--- src/rtl/max7219_pkg.sv ---
// Register map and Code-B segment table for the MAX7219-style link; shared by the
// receiver and the transmitter.
package max7219_pkg;

    localparam logic [3:0] REG_NOOP         = 4'h0;
    localparam logic [3:0] REG_DIGIT_FIRST  = 4'h1;
    localparam logic [3:0] REG_DIGIT_LAST   = 4'h8;
    localparam logic [3:0] REG_DECODE_MODE  = 4'h9;
    localparam logic [3:0] REG_INTENSITY    = 4'hA;
    localparam logic [3:0] REG_SCAN_LIMIT   = 4'hB;
    localparam logic [3:0] REG_SHUTDOWN     = 4'hC;
    localparam logic [3:0] REG_UNUSED_D     = 4'hD;
    localparam logic [3:0] REG_UNUSED_E     = 4'hE;
    localparam logic [3:0] REG_DISPLAY_TEST = 4'hF;

    localparam int FRAME_BITS = 16;

    typedef enum logic [2:0] {
        ST_WARMUP,
        ST_WAIT_IDLE,
        ST_IDLE,
        ST_FRAME,
        ST_EVAL
    } rx_state_t;

    // Segment order is A..G from bit 6 down to bit 0.
    function automatic logic [6:0] codeb_segments(input logic [3:0] code);
        logic [6:0] seg;
        case (code)
            4'h0:    seg = 7'h7E;
            4'h1:    seg = 7'h30;
            4'h2:    seg = 7'h6D;
            4'h3:    seg = 7'h79;
            4'h4:    seg = 7'h33;
            4'h5:    seg = 7'h5B;
            4'h6:    seg = 7'h5F;
            4'h7:    seg = 7'h70;
            4'h8:    seg = 7'h7F;
            4'h9:    seg = 7'h7B;
            4'hA:    seg = 7'h01;
            4'hB:    seg = 7'h4F;
            4'hC:    seg = 7'h37;
            4'hD:    seg = 7'h0E;
            4'hE:    seg = 7'h67;
            default: seg = 7'h00;
        endcase
        return seg;
    endfunction

endpackage

--- src/rtl/max7219_codeb.sv ---
// Code-B decoder for one digit: DP passes through on bit 7, bits 6..0 drive segments A..G.
module max7219_codeb
    import max7219_pkg::*;
(
    input  logic       dp,
    input  logic [3:0] code,
    output logic [7:0] seg
);

    assign seg = {dp, codeb_segments(code)};

endmodule

--- src/rtl/max7219_rx.sv ---
// MAX7219-compatible serial receiver with register file and daisy-chain output.
// Define MAX7219_RX_DECODE_EN to enable per-digit Code-B decoding of the digit outputs.
module max7219_rx
    import max7219_pkg::*;
#(
    parameter int SYNC_STAGES = 2
) (
    input  logic        clk,
    input  logic        rst_n,
    input  logic        sclk,
    input  logic        mosi,
    input  logic        sel,
    output logic        dout,
    output logic [63:0] digits,
    output logic [7:0]  decode_mode,
    output logic [3:0]  intensity,
    output logic [2:0]  scan_limit,
    output logic        shutdown,
    output logic        display_test,
    output logic        frame_valid,
    output logic        frame_err
);

    logic [SYNC_STAGES-1:0] sclk_sync, mosi_sync, sel_sync, warm_sr;
    logic                   sclk_q, sel_q;
    logic                   sclk_s, mosi_s, sel_s, warm_done;
    logic                   sclk_rise, sclk_fall, sel_rise, sel_fall;
    logic                   frame_active, sclk_take;

    logic [15:0]            shreg;
    logic [4:0]             bit_cnt;
    logic [7:0][7:0]        digit_raw;
    logic                   do_eval, accept;
    logic [3:0]             addr;
    logic [7:0]             data;

    rx_state_t              state, state_nxt;

    assign sclk_s    = sclk_sync[SYNC_STAGES-1];
    assign mosi_s    = mosi_sync[SYNC_STAGES-1];
    assign sel_s     = sel_sync[SYNC_STAGES-1];
    assign warm_done = warm_sr[SYNC_STAGES-1];

    assign sclk_rise = sclk_s & ~sclk_q;
    assign sclk_fall = ~sclk_s & sclk_q;
    assign sel_rise  = sel_s & ~sel_q;
    assign sel_fall  = ~sel_s & sel_q;

    // The cycle in which sel rises still belongs to the frame, so a coincident
    // sclk edge is counted before the frame is evaluated.
    assign frame_active = ~sel_s | ~sel_q;
    assign sclk_take    = sclk_rise & frame_active;

    // warm_sr marks when the synchronizer outputs hold real pin samples rather
    // than the reset fill, so a sel already low at reset is not seen as a new frame.
    always_ff @(posedge clk) begin
        // NOTE: sequential state uses non-blocking assignments so every flop
        // samples the pre-edge values regardless of statement order.
        if (!rst_n) begin
            sclk_sync <= '0;
            mosi_sync <= '0;
            sel_sync  <= '1;
            warm_sr   <= '0;
            sclk_q    <= 1'b0;
            sel_q     <= 1'b1;
        end else begin
            sclk_sync <= {sclk_sync[SYNC_STAGES-2:0], sclk};
            mosi_sync <= {mosi_sync[SYNC_STAGES-2:0], mosi};
            sel_sync  <= {sel_sync[SYNC_STAGES-2:0], sel};
            warm_sr   <= {warm_sr[SYNC_STAGES-2:0], 1'b1};
            sclk_q    <= sclk_s;
            sel_q     <= sel_s;
        end
    end

    always_ff @(posedge clk) begin
        if (!rst_n) state <= ST_WARMUP;
        else        state <= state_nxt;
    end

    always_comb begin
        // NOTE: defaults first so no path leaves a variable unassigned and
        // infers a latch.
        state_nxt = state;
        do_eval   = 1'b0;
        case (state)
            ST_WARMUP:    if (warm_done) state_nxt = sel_s ? ST_IDLE : ST_WAIT_IDLE;
            ST_WAIT_IDLE: if (sel_s) state_nxt = ST_IDLE;
            ST_IDLE:      if (sel_fall) state_nxt = ST_FRAME;
            ST_FRAME:     if (sel_rise) state_nxt = ST_EVAL;
            ST_EVAL: begin
                do_eval   = 1'b1;
                state_nxt = sel_fall ? ST_FRAME : ST_IDLE;
            end
            default:      state_nxt = ST_WARMUP;
        endcase
    end

    assign addr   = shreg[11:8];
    assign data   = shreg[7:0];
    assign accept = do_eval & (bit_cnt >= 5'(FRAME_BITS));

    always_ff @(posedge clk) begin
        // NOTE: the digit storage is explicitly reset; a power-up display must
        // come up blank rather than showing whatever the flops hold.
        if (!rst_n) begin
            shreg        <= '0;
            bit_cnt      <= '0;
            dout         <= 1'b0;
            digit_raw    <= '0;
            decode_mode  <= '0;
            intensity    <= '0;
            scan_limit   <= '0;
            shutdown     <= 1'b1;
            display_test <= 1'b0;
            frame_valid  <= 1'b0;
            frame_err    <= 1'b0;
        end else begin
            if (sclk_take) begin
                shreg   <= {shreg[14:0], mosi_s};
                bit_cnt <= sel_fall ? 5'd1 : ((bit_cnt == 5'd31) ? 5'd31 : bit_cnt + 5'd1);
            end else if (sel_fall) begin
                bit_cnt <= '0;
            end

            if (sclk_fall && frame_active) dout <= shreg[15];

            frame_valid <= accept;
            frame_err   <= do_eval & ~accept;

            if (accept) begin
                case (addr)
                    REG_DECODE_MODE:  decode_mode  <= data;
                    REG_INTENSITY:    intensity    <= data[3:0];
                    REG_SCAN_LIMIT:   scan_limit   <= data[2:0];
                    REG_SHUTDOWN:     shutdown     <= ~data[0];
                    REG_DISPLAY_TEST: display_test <= data[0];
                    default: begin
                        if (addr >= REG_DIGIT_FIRST && addr <= REG_DIGIT_LAST)
                            digit_raw[3'(addr - 4'd1)] <= data;
                    end
                endcase
            end
        end
    end

`ifdef MAX7219_RX_DECODE_EN
    for (genvar n = 0; n < 8; n++) begin : g_digit
        logic [7:0] seg;
        max7219_codeb u_codeb (
            .dp   (digit_raw[n][7]),
            .code (digit_raw[n][3:0]),
            .seg  (seg)
        );
        assign digits[8*n +: 8] = decode_mode[n] ? seg : digit_raw[n];
    end
`else
    assign digits = digit_raw;
`endif

endmodule

--- config.mk ---
export PLATFORM = ihp-sg13g2
export DESIGN_NAME = max7219_rx
export DESIGN_NICKNAME = d
export VERILOG_FILES = /design/src/rtl/max7219_pkg.sv /design/src/rtl/max7219_codeb.sv /design/src/rtl/max7219_rx.sv
export SDC_FILE = /design/constraint.sdc
export NUM_CORES = 1
export LEC_CHECK = 0
export ABC_AREA = 0
export BUFFER_PORTS_ARGS = -buffer_cell sg13g2_buf_2
export CORE_MARGIN = 24
export CORE_UTILIZATION = 35
export DETAILED_ROUTE_END_ITERATION = 8
export MAX_ROUTING_LAYER = Metal4
export PLACE_DENSITY = 0.6
export SLEW_MARGIN = 10
export SYNTH_ARGS = -nofsm -noshare
export SYNTH_HDL_FRONTEND = slang
export SYNTH_SLANG_ARGS = --single-unit
--- constraint.sdc ---
create_clock -name clk -period 1.14 [get_ports clk]
set_input_delay 0.114 -clock clk [delete_from_list [all_inputs] [get_ports clk]]
set_output_delay 0.114 -clock clk [all_outputs]
set_load 0.01 [all_outputs]
# Word level (Yosys, flattened, before mapping)
# Index checks and enable logic that the tools add are counted.
# word_totals
inputBits	5
register_bits	118
# op_classes
reduce_logical	13
mux	16
n_eq_ne	14
magnitude_cmp	5
bitwise_logic	15
n_addsub	2
# op_table
operator	count
bitwise mux 64 bit	1
demux 8 bit (select 3 bit)	1
equality test 4 bit (second input constant)	5
two-way mux 5 bit	4
one-hot mux 3 bit (5 select lines)	1
two-way mux 3 bit	4
AND reduction 2 bit	5
two-way mux 8 bit	1
!= test 2 bit (second input constant)	4
bitwise AND 1 bit	7
NOT 1 bit	7
equality test 3 x 2 -> 1 bit (second input constant)	2
adder 5 x 1 -> 5 bit (second input constant)	1
equality test 5 bit (second input constant)	1
greater-or-equal comparator 5 bit (second input constant)	1
OR reduction 5 bit	1
greater-or-equal comparator 4 x 1 -> 1 bit (second input constant)	1
<= comparator 4 bit (second input constant)	1
less-than comparator 3 x 4 -> 1 bit (second input constant)	1
AND reduction 4 bit	1
equality test 3 x 1 -> 1 bit (second input constant)	1
equality test 3 bit (second input constant)	1
greater-or-equal comparator 3 x 1 -> 1 bit (second input constant)	1
logical AND 1 bit	3
other kinds (7)	9

# Logic depth before layout (Yosys ltp)
# Gate-level depths: netlist of run 1.
# logic_depth
depth_word	6
ltp_mapped	7
ltp_nobuf	3

# Least setup slack after synthesis of run 1
# Ideal clock, no wire load.
# synth_path
kind	reg2reg
from	register state[2]
to	register digit_raw (netlist bit digits[0])
path_slack_ns	0.157
n_path_buf	3
arrival_ns	0.861
setup_ns	0.122
t_required_ns	1.018
path_stages_with_launch	7
path_cell_list	dfrbpq_1 buf_8 and2_1 buf_4 and4_1 buf_2 mux2_1
# synth_via
elab_chain_len	4
# synth_rtl
item	line	rtl
from (decl)	max7219_rx.sv:37	rx_state_t state, state_nxt;
from (signal assigned)	max7219_rx.sv:78	else state <= state_nxt;
equality test 3 bit	max7219_rx.sv:86	case (state)
two-way mux 1 bit	max7219_rx.sv:86	
bitwise AND 1 bit	max7219_rx.sv:101	assign accept = do_eval & (bit_cnt >= 5'(FRAME_BITS));
AND reduction 3 bit (no source line)	n/a	
to (signal, indexed assignment)	max7219_rx.sv:140	digit_raw[3'(addr - 4'd1)] <= data;
to (decl)	max7219_rx.sv:32	logic [7:0][7:0] digit_raw;
# Every way passes these cells.
# A chain may end at the register's enable or synchronous reset.

# Worst setup path in the final report of run 1
# layout_path
from	register state[0]
to	register digit_raw (netlist bit digits[36])
# Same word-level chain as after synthesis.

==> results of run 1 <==
[worst reg2reg max path, stage by stage, from the launching register on]
cell      delay, ps
dfrbpq_1        220
nor2_2          160
buf_8           120
nand4_1         130
buf_2           180
mux2_1          160
[final timing paths]
path	start	end	cells past startpoint
setup / recovery	state[0]	digits[36]	5
hold / removal	rst_n	shreg[8]	3
setup reg to reg	state[0]	digits[36]	5
hold reg to reg	warm_sr[0]	warm_sr[1]	1
[per-layer routing]
| metal | track usage, % | vias up |
|---|---|---|
| Metal1 | - | 2158 |
| Metal2 | 14.2 | 1793 |
| Metal3 | 9.81 | 79 |
| Metal4 | 0.241 | 0 |
| Metal5 | - | - |
[placed cells by master (no fill, tap or decap), types with 3 or more instances in the layout]
master,synthesis,final
buf_1,25,48
mux2_1,81,81
nand2_1,7,7
buf_8,4,37
nand4_1,14,14
nor2_1,5,5
inv_1,7,17
nor3_1,3,3
and4_1,4,3
o21ai_1,19,19
and2_1,100,100
a21oi_1,19,19
nand2b_1,9,9
buf_2,13,100
nand3_1,20,20
dfrbpq_1,118,118
nor2b_1,6,5
dlygate4sd3_1,0,3
buf_16,1,16
tiehi,1,118
a221oi_1,5,5
[per-stage QoR]
step | worst slack, ps | std cells | cell area (um^2) | hold slack [ps]
after global placement | 59.5 | 695 | 11600 | 252
after CTS | 48.2 | 757 | 13200 | 120
final | 50.6 | 758 | 13200 | 132
after floorplan | 157 | 592 | 10700 | 146
after detailed placement | 22.0 | 695 | 11600 | 257
after global routing | 3.20 | 758 | 13200 | 166
[registers in the layout (all words and copies together) (netlist names), 3 cells and up]
signal,cells
digits,64
intensity,4
bit_cnt,5
decode_mode,8
shreg,16
scan_limit,3
state,3
[logic make-up (layout without fill, tap and decap cells)]
| group | after synthesis | count (layout) | synth area share, % |
|---|---|---|---|
| simple gates | 171 | 171 | 16.0 |
| flops | 118 | 118 | 58.5 |
| mux | 81 | 81 | 14.9 |
| buf+inv | 57 | 223 | 5.85 |
| compound gates | 47 | 47 | 4.70 |
| other cells | 1 | 118 | 0.0734 |
[power groups by stage]
stage,clock network (mW),logic (mW),registers (mW)
after floorplan,0,0.158,5.67
after global placement,0,0.183,5.67
after detailed placement,0,0.186,5.67
after CTS,5.88,0.194,5.63
after global routing,6.10,0.231,5.63
final,5.81,0.203,5.63
[layout make-up]
cell class                      instances  area [um^2]  area share [%]
Sequential cell                       118         5780            43.8
Multi-Input combinational cell        299         3530            26.7
Clock buffer                           49         1500            11.4
Timing Repair Buffer                  157         1430            10.8
Tie cell                              118          856            6.49
Clock inverter                         10         54.4           0.413
Inverter                                7         38.1           0.289
[repair_timing]
action	in CTS	in global routing
setup endpoints to repair	1	21
gates resized for setup	1	3
hold buffers	3	0
pin swaps	0	1
endpoints found under the hold margin	3	0
setup buffers	0	1
==> impl_metrics.py, run 1 <==
metrics = {
    "place": {
        "dpl.hpwl_mm": 15.5,
        "gp_congestion": 0.680,
        "io_buffer_count": 88,
    },
    "power": {
        "switching_share_pct": 15.4,
        "leakage_nw": 973,
        "powerDensity_mw_per_mm2": 883,
        "clock_power_share_pct": 49.9,
        "cell_internal_pwr_mw": 9.86,
        "pwr-share-comb_pct": 1.7,
        "sequentialPowerShare_pct": 48.3,
        "irDropWorstVdd_v": 0.0107,
        "total_power_mw": 11.6,
        "p_switching_mw": 1.79,
    },
    "floorplanning": {
        "well_tap_count": 0,
        "io_pins": 89,
        "fp.dieH_um": 216,
        "start_util_pct": 36.2,
        "design.die.area_mm2": 0.0467,
        "num_rows": 43,
        "core_area_mm2": 0.0273,
        "die_x_um": 216,
    },
    "logic_synthesis": {
        "syn_area_per_cell_um2": 20.8,
        "synth.most_common_cell": "dfrbpq_1",
        "synth_seq_cells": 118,
        "ys_warn_count": 1,
        "synth_flop_cell": "dfrbpq_1",
        "synthTopCellsByArea": "dfrbpq_1 (58%), mux2_1 (15%), and2_1 (9.2%)",
        "synth_area_mm2": 0.00989,
        "synth_top_area_share_pct": 58.5,
        "yosys.area.top_type": "dfrbpq_1",
        "synth.distinct_cells": 26,
        "postSynthCellCount": 475,
        "synth.top_cells.by_count": "dfrbpq_1 (118), and2_1 (100), mux2_1 (81), buf_1 (25), nand3_1 (20)",
        "ys_seq_area_share_pct": 58.5,
    },
    "timing": {
        "fin_crit_ps": 1090,
        "slew_headroom_pct": 91.4,
        "tightest_slew_ps": 215,
        "drv_fanout": 1,
        "setup_viol": 0,
        "tns_ps": 0,
        "fmax_ghz": 0.918,
        "rsz0062_at_grt": "false",
        "finClkSkew_ps": 13.0,
        "slew_violations": 0,
        "finalHoldViolCount": 0,
        "finalCritPeriodShare_pct": 95.6,
    },
    "critical_path": {
        "cp.arrival_ps": 1340,
        "path_cells": "nor2_2, buf_8, nand4_1, buf_2, mux2_1",
        "regToRegSetupSlack_ps": 50,
        "cp_max_fo": 8,
        "slowest_stage": "dfrbpq_1",
        "required_ps": 1390,
        "cp-start-kind": "flop",
        "crit_family": "buffers and inverters",
        "endpoint_kind": "flop",
        "max_stage_delay_ps": 220,
        "cp_num_buf_inv": 2,
        "crit_type": "flop to flop",
    },
    "run": {
        "drv_cap": 0,
    },
    "global_route": {
        "grt_usage_pct": 8.23,
        "grt_overflow_total": 0,
        "antenna_found_initial": 0,
        "grt_pass1_vias": 4279,
        "grt_max_degree": 17,
        "grt_pass1_wl_mm": 31.4,
    },
    "hold_path": {
        "hp-class": "input pin to flop",
    },
    "route": {
        "drtPass1Iterations": 4,
        "wl_metal4_um": 543,
        "vias": 4030,
        "antenna_left": 0,
        "routed_via_density": 5.32,
        "topRoutingLayerUsed": "Metal4",
        "wl_metal2_mm": 10.7,
        "wl_per_cell_um": 27.0,
        "drt_iter0_markers": 177,
        "wl_metal3_mm": 9.28,
        "wirelength_mm": 20.5,
        "drc": 0,
    },
    "cts": {
        "numCtsBuffers": 49,
        "clockRootBuffer": "buf_8",
        "htree_levels": 5,
        "clkTransAtPathRegs_ps": 20,
        "clock_path_buffers": 3,
        "clock_latency_ps": 370,
        "clock_sinks": 118,
        "tritoncts": "done",
    },
    "final_layout": {
        "syn_to_final_growth_pct": 33.4,
        "fin_util_pct": 48.3,
        "nFillCells": 1551,
        "insertedDiodeCount": 0,
        "nets": 755,
        "drive_gt1_share_pct": 21.0,
    },
    "outcome": {
        "violations": "fanout limit",
        "outcome": "complete, but fails checks",
    },
}
Note: power is estimated with default switching activity, not from simulation.
==> run 2: changes to the inputs <==
Settings changed: CORE_MARGIN 24 to not set.
==> run 2 against run 1 <==
Net effect:
- final area down 0.14%
- largest cell class unchanged
- total power down 0.19%
- routed wire length down 8.6%
- sequential share of layout area up 0.061 points
- first-iteration DRC count down 0.56%
- combinational power up 2%
- clock-buffer cell count unchanged
- clock skew down 8.9 ps
- die area down 12%
- the run still ends with fanout limit unresolved
- critical path type unchanged
==> impl_metrics.py, run 2 (same netlist as run 1, synthesis figures left out) <==
metrics = {
    "floorplanning": {
        "fp.dieH_um": 203,
        "io_pins": 89,
        "design.die.area_mm2": 0.0412,
        "core_area_mm2": 0.0279,
        "num_rows": 44,
        "well_tap_count": 0,
        "start_util_pct": 35.5,
        "die_x_um": 203,
    },
    "final_layout": {
        "nets": 749,
        "drive_gt1_share_pct": 21.7,
        "mostFrequentLayoutCells": "dfrbpq_1 (118), tiehi (118), buf_2 (104)",
        "syn_to_final_growth_pct": 33.2,
        "final_cells": 752,
        "largest_reg_flops": 64,
        "insertedDiodeCount": 0,
    },
    "timing": {
        "tightest_slew_ps": 252,
        "setup_viol": 0,
        "drv_fanout": 1,
        "finClkSkew_ps": 4.12,
        "finalHoldViolCount": 0,
        "slew_headroom_pct": 90.0,
        "fin_crit_ps": 1100,
        "slew_violations": 0,
        "finalCritPeriodShare_pct": 96.4,
        "tns_ps": 0,
        "fmax_ghz": 0.910,
    },
    "run": {
        "drv_cap": 0,
    },
    "outcome": {
        "violations": "fanout limit",
        "outcome": "complete, but fails checks",
    },
    "route": {
        "routed_via_density": 5.25,
        "drt_iter0_markers": 176,
        "antenna_left": 0,
        "wl_per_cell_um": 24.9,
        "vias": 3950,
        "wirelength_mm": 18.7,
        "drc": 0,
        "drtPass1Iterations": 4,
    },
    "critical_path": {
        "cp-start-kind": "flop",
        "cp.arrival_ps": 1340,
        "regToRegSetupSlack_ps": 40,
        "timing.rr.start": "state[2]",
        "slowest_stage": "and4_2",
        "path_cells": "and2_1, buf_1, and4_2, mux2_1",
        "max_stage_delay_ps": 320,
        "required_ps": 1380,
        "crit_type": "flop to flop",
        "rr_worst_depth": 4,
        "cp_max_fo": 8,
        "endpoint_kind": "flop",
        "reg2reg_to": "digits[1]",
    },
    "global_route": {
        "grt_usage_pct": 8.71,
        "antenna_found_initial": 0,
        "grt_max_degree": 17,
        "grt_pass1_wl_mm": 29.2,
        "grt_pass1_vias": 4249,
        "grt_overflow_total": 0,
    },
    "cts": {
        "clkTransAtPathRegs_ps": 20,
        "htree_levels": 5,
        "clock_path_buffers": 3,
        "clockRootBuffer": "buf_8",
        "tritoncts": "done",
        "clock_latency_ps": 370,
        "numCtsBuffers": 49,
        "clock_sinks": 118,
    },
    "hold_path": {
        "min_path_cells": 3,
        "min_to": "shreg[3]",
        "min_from": "rst_n",
        "hp-class": "input pin to flop",
    },
    "power": {
        "irDropWorstVdd_v": 0.0215,
        "powerDensity_mw_per_mm2": 883,
        "leakage_nw": 1010,
    },
    "place": {
        "dpl.hpwl_mm": 14.0,
        "gp_congestion": 0.683,
        "io_buffer_count": 88,
        "place_inst": 688,
    },
}
-- run 2: cell types whose count changed in the layout (fill, tap and decap cells not counted) --
cell / delta
buf_8: +2
buf_2: +4
buf_1: -10
buf_4: -2
-- run 2: worst max path at each step --
| stage | depth (start not counted) | endpoint | startpoint |
|---|---|---|---|
| after CTS | 4 | digits[1] | state[2] |
| after detailed placement | 4 | digits[0] | state[2] |
| final | 4 | digits[1] | state[2] |
| after global routing | 5 | digits[42] | state[2] |
| after global placement | 5 | intensity[0] | state[0] |
| after floorplan | 6 | digits[0] | state[2] |
-- run 2: layout make-up --
class | instances | area (um^2)
clock buffers | 49 | 1500
clock inverters | 10 | 54.4
fillers | 1609 | 14700
inverters | 7 | 38.1
multi-input cells | 299 | 3530
flip-flops and latches | 118 | 5780
tie cells | 118 | 856
repair buffers | 151 | 1410
-- run 2: routing by layer --
metal   up-vias  global-route usage, %  part of all wire (%)  routed length (um)
Metal5        -                      -                     0                   0
Metal4        0                 0.0108                   1.8                 341
Metal2     1763                   15.7                    54               10000
Metal3       57                   10.0                    45                8360
Metal1     2130                      -                     -                   -
-- run 2: power breakdown --
group,internal [mW],switching (mW),total [mW]
registers,5.62,0.00886,5.63
logic,0.0677,0.141,0.208
clock network,4.18,1.61,5.79
total,9.86,1.76,11.6
-- run 2: repair_timing --
item | in CTS | in global routing
endpoints found under the hold margin | 3 | 0
resized for setup | 0 | 5
setup endpoints to repair | 0 | 45
hold buffers | 3 | 0
setup buffers | 0 | 2
-- run 2: critical path, delay by kind of cell (launching register included) --
kind          cells  cell delay, ps
simple gates      2             430
mux               1             200
buf+inv           1             170
flops             1             180
-- run 2: metrics by stage --
step / worst slack, ps / utilization, % / instance area (um^2) / power [mW] / hold slack, ps
after floorplan: 157 / - / 10700 / 5.83 / 146
after global placement: 44.4 / 41.4 / 11500 / 5.85 / 252
after detailed placement: 38.5 / 41.4 / 11500 / 5.85 / 252
after CTS: 29.4 / 47.1 / 13100 / 11.7 / 115
after global routing: -8.02 / 47.3 / 13200 / 12.0 / 121
final: 41.1 / 47.3 / 13200 / 11.6 / 118
==> run 3: changes to the inputs <==
Settings changed: ABC_CLOCK_PERIOD_IN_PS set to 1140, CELL_PAD_IN_SITES_DETAIL_PLACEMENT set to 1, CELL_PAD_IN_SITES_GLOBAL_PLACEMENT set to 2, CORE_UTILIZATION 35 to 40, PLACE_DENSITY 0.6 to 0.88.
==> run 3 against run 2 <==
Net effect:
- the run still ends with fanout limit unresolved
- non-clock buffer count up 2
- clock-buffer cell count unchanged
- register-to-register slack improved by 40 ps
- critical path type unchanged
- critical endpoint is now digits[58]
- largest cell class unchanged
- highest routed layer unchanged
==> impl_metrics.py, run 3 (same netlist as run 1, synthesis figures left out) <==
metrics = {
    "outcome": {
        "outcome": "complete, but fails checks",
        "violations": "fanout limit",
    },
    "cts": {
        "numCtsBuffers": 49,
        "clockRootBuffer": "buf_8",
        "clock_sinks": 118,
        "htree_levels": 5,
        "tritoncts": "done",
        "clock_path_buffers": 3,
        "clock_latency_ps": 370,
        "clkTransAtPathRegs_ps": 30,
    },
    "floorplanning": {
        "start_util_pct": 40.8,
        "well_tap_count": 0,
        "num_rows": 41,
        "die_x_um": 192,
        "fp.dieH_um": 192,
        "core_area_mm2": 0.0243,
        "io_pins": 89,
        "design.die.area_mm2": 0.0369,
    },
    "power": {
        "total_power_mw": 11.7,
        "irDropWorstVdd_v": 0.00982,
        "leakage_nw": 718,
        "powerDensity_mw_per_mm2": 885,
    },
    "route": {
        "routed_via_density": 5.32,
        "drt_iter0_markers": 287,
        "drtPass1Iterations": 4,
        "drc": 0,
        "wirelength_mm": 20.6,
        "antenna_left": 0,
        "wl_per_cell_um": 27.3,
        "vias": 4008,
    },
    "critical_path": {
        "cp_max_fo": 8,
        "endpoint_kind": "flop",
        "cp-start-kind": "flop",
        "crit_type": "flop to flop",
        "required_ps": 1390,
        "cp.arrival_ps": 1310,
    },
    "timing": {
        "drv_fanout": 1,
        "slew_headroom_pct": 90.7,
        "fmax_ghz": 0.943,
        "finalCritPeriodShare_pct": 93.0,
        "tightest_slew_ps": 233,
        "slew_violations": 0,
        "finClkSkew_ps": 4.48,
        "setup_viol": 0,
        "finalHoldViolCount": 0,
        "fin_crit_ps": 1060,
    },
    "place": {
        "dpl.hpwl_mm": 14.8,
        "place_inst": 689,
        "io_buffer_count": 88,
        "gp_congestion": 0.578,
    },
    "final_layout": {
        "syn_to_final_growth_pct": 33.6,
        "insertedDiodeCount": 0,
        "largest_reg_flops": 64,
        "mostFrequentLayoutCells": "dfrbpq_1 (118), tiehi (118), buf_2 (100)",
        "nets": 751,
        "drive_gt1_share_pct": 21.6,
        "final_cells": 754,
    },
    "hold_path": {
        "hp-class": "input pin to flop",
    },
    "global_route": {
        "grt_overflow_total": 0,
        "grt_pass1_wl_mm": 32.2,
        "grt_max_degree": 17,
        "antenna_found_initial": 0,
        "grt_usage_pct": 10.8,
        "grt_pass1_vias": 4428,
    },
    "run": {
        "drv_cap": 0,
    },
}
run 3: cell count changes in the layout (fill, tap and decap cells not counted), sizes merged:
cell,change
buf,+2
run 3: per-stage QoR:
step / instance area (um^2) / utilization, % / setup TNS (ps) / setup slack (ps) / hold slack, ps
finish: 13200 / 54.5 / 0 / 79.5 / 137
global route: 13200 / 54.5 / -1.91 / -1.91 / 141
CTS: 13200 / 54.3 / 0 / 39.3 / 123
global placement: 11600 / 47.7 / 0 / 79.0 / 253
floorplan: 10700 / - / 0 / 157 / 146
detailed placement: 11600 / 47.7 / 0 / 44.0 / 255
run 3: what timing repair did:
item / 4_1_cts / 5_1_grt
setup buffers: 0 / 3
gates resized for setup: 0 / 5
hold buffers: 3 / 0
endpoints found under the hold margin: 3 / 0
endpoints found under the setup margin: 0 / 55
run 3: critical path, cell delays in order (launching register included):
cell      delay [ps]
dfrbpq_1         250
nor2b_2          180
nand4_1          160
buf_2            190
mux2_1           160
run 3: final timing paths:
check / slack (ps) / depth (start not counted) / to / from
setup / recovery: 80 / 4 / digits[58] / shreg[11]
hold / removal: 140 / 3 / sel_q / rst_n
setup reg to reg: 80 / 4 / digits[58] / shreg[11]
hold reg to reg: 260 / 1 / mosi_sync[1] / mosi_sync[0]
run 3: layout make-up:
| class | instances | area [um^2] |
|---|---|---|
| Clock inverter | 10 | 54.4 |
| Inverter | 7 | 38.1 |
| Timing Repair Buffer | 153 | 1450 |
| Tie cell | 118 | 856 |
| Sequential cell | 118 | 5780 |
| Fill cell | 1547 | 11000 |
| Clock buffer | 49 | 1500 |
| Multi-Input combinational cell | 299 | 3530 |
run 3: power by group:
part	switching, mW	internal [mW]
logic	0.148	0.0615
clock network	1.67	4.18
registers	0.0103	5.62
total	1.82	9.86
run 3: per-layer routing:
layer   vias up  global-route usage [%]  part of all wire [%]  wire [um]
Metal3       44                    11.8                    43       8840
Metal2     1817                    20.2                    56      11600
Metal1     2147                       -                     -          -
Metal5        -                       -                     0          0
Metal4        0                       0                  0.92        189
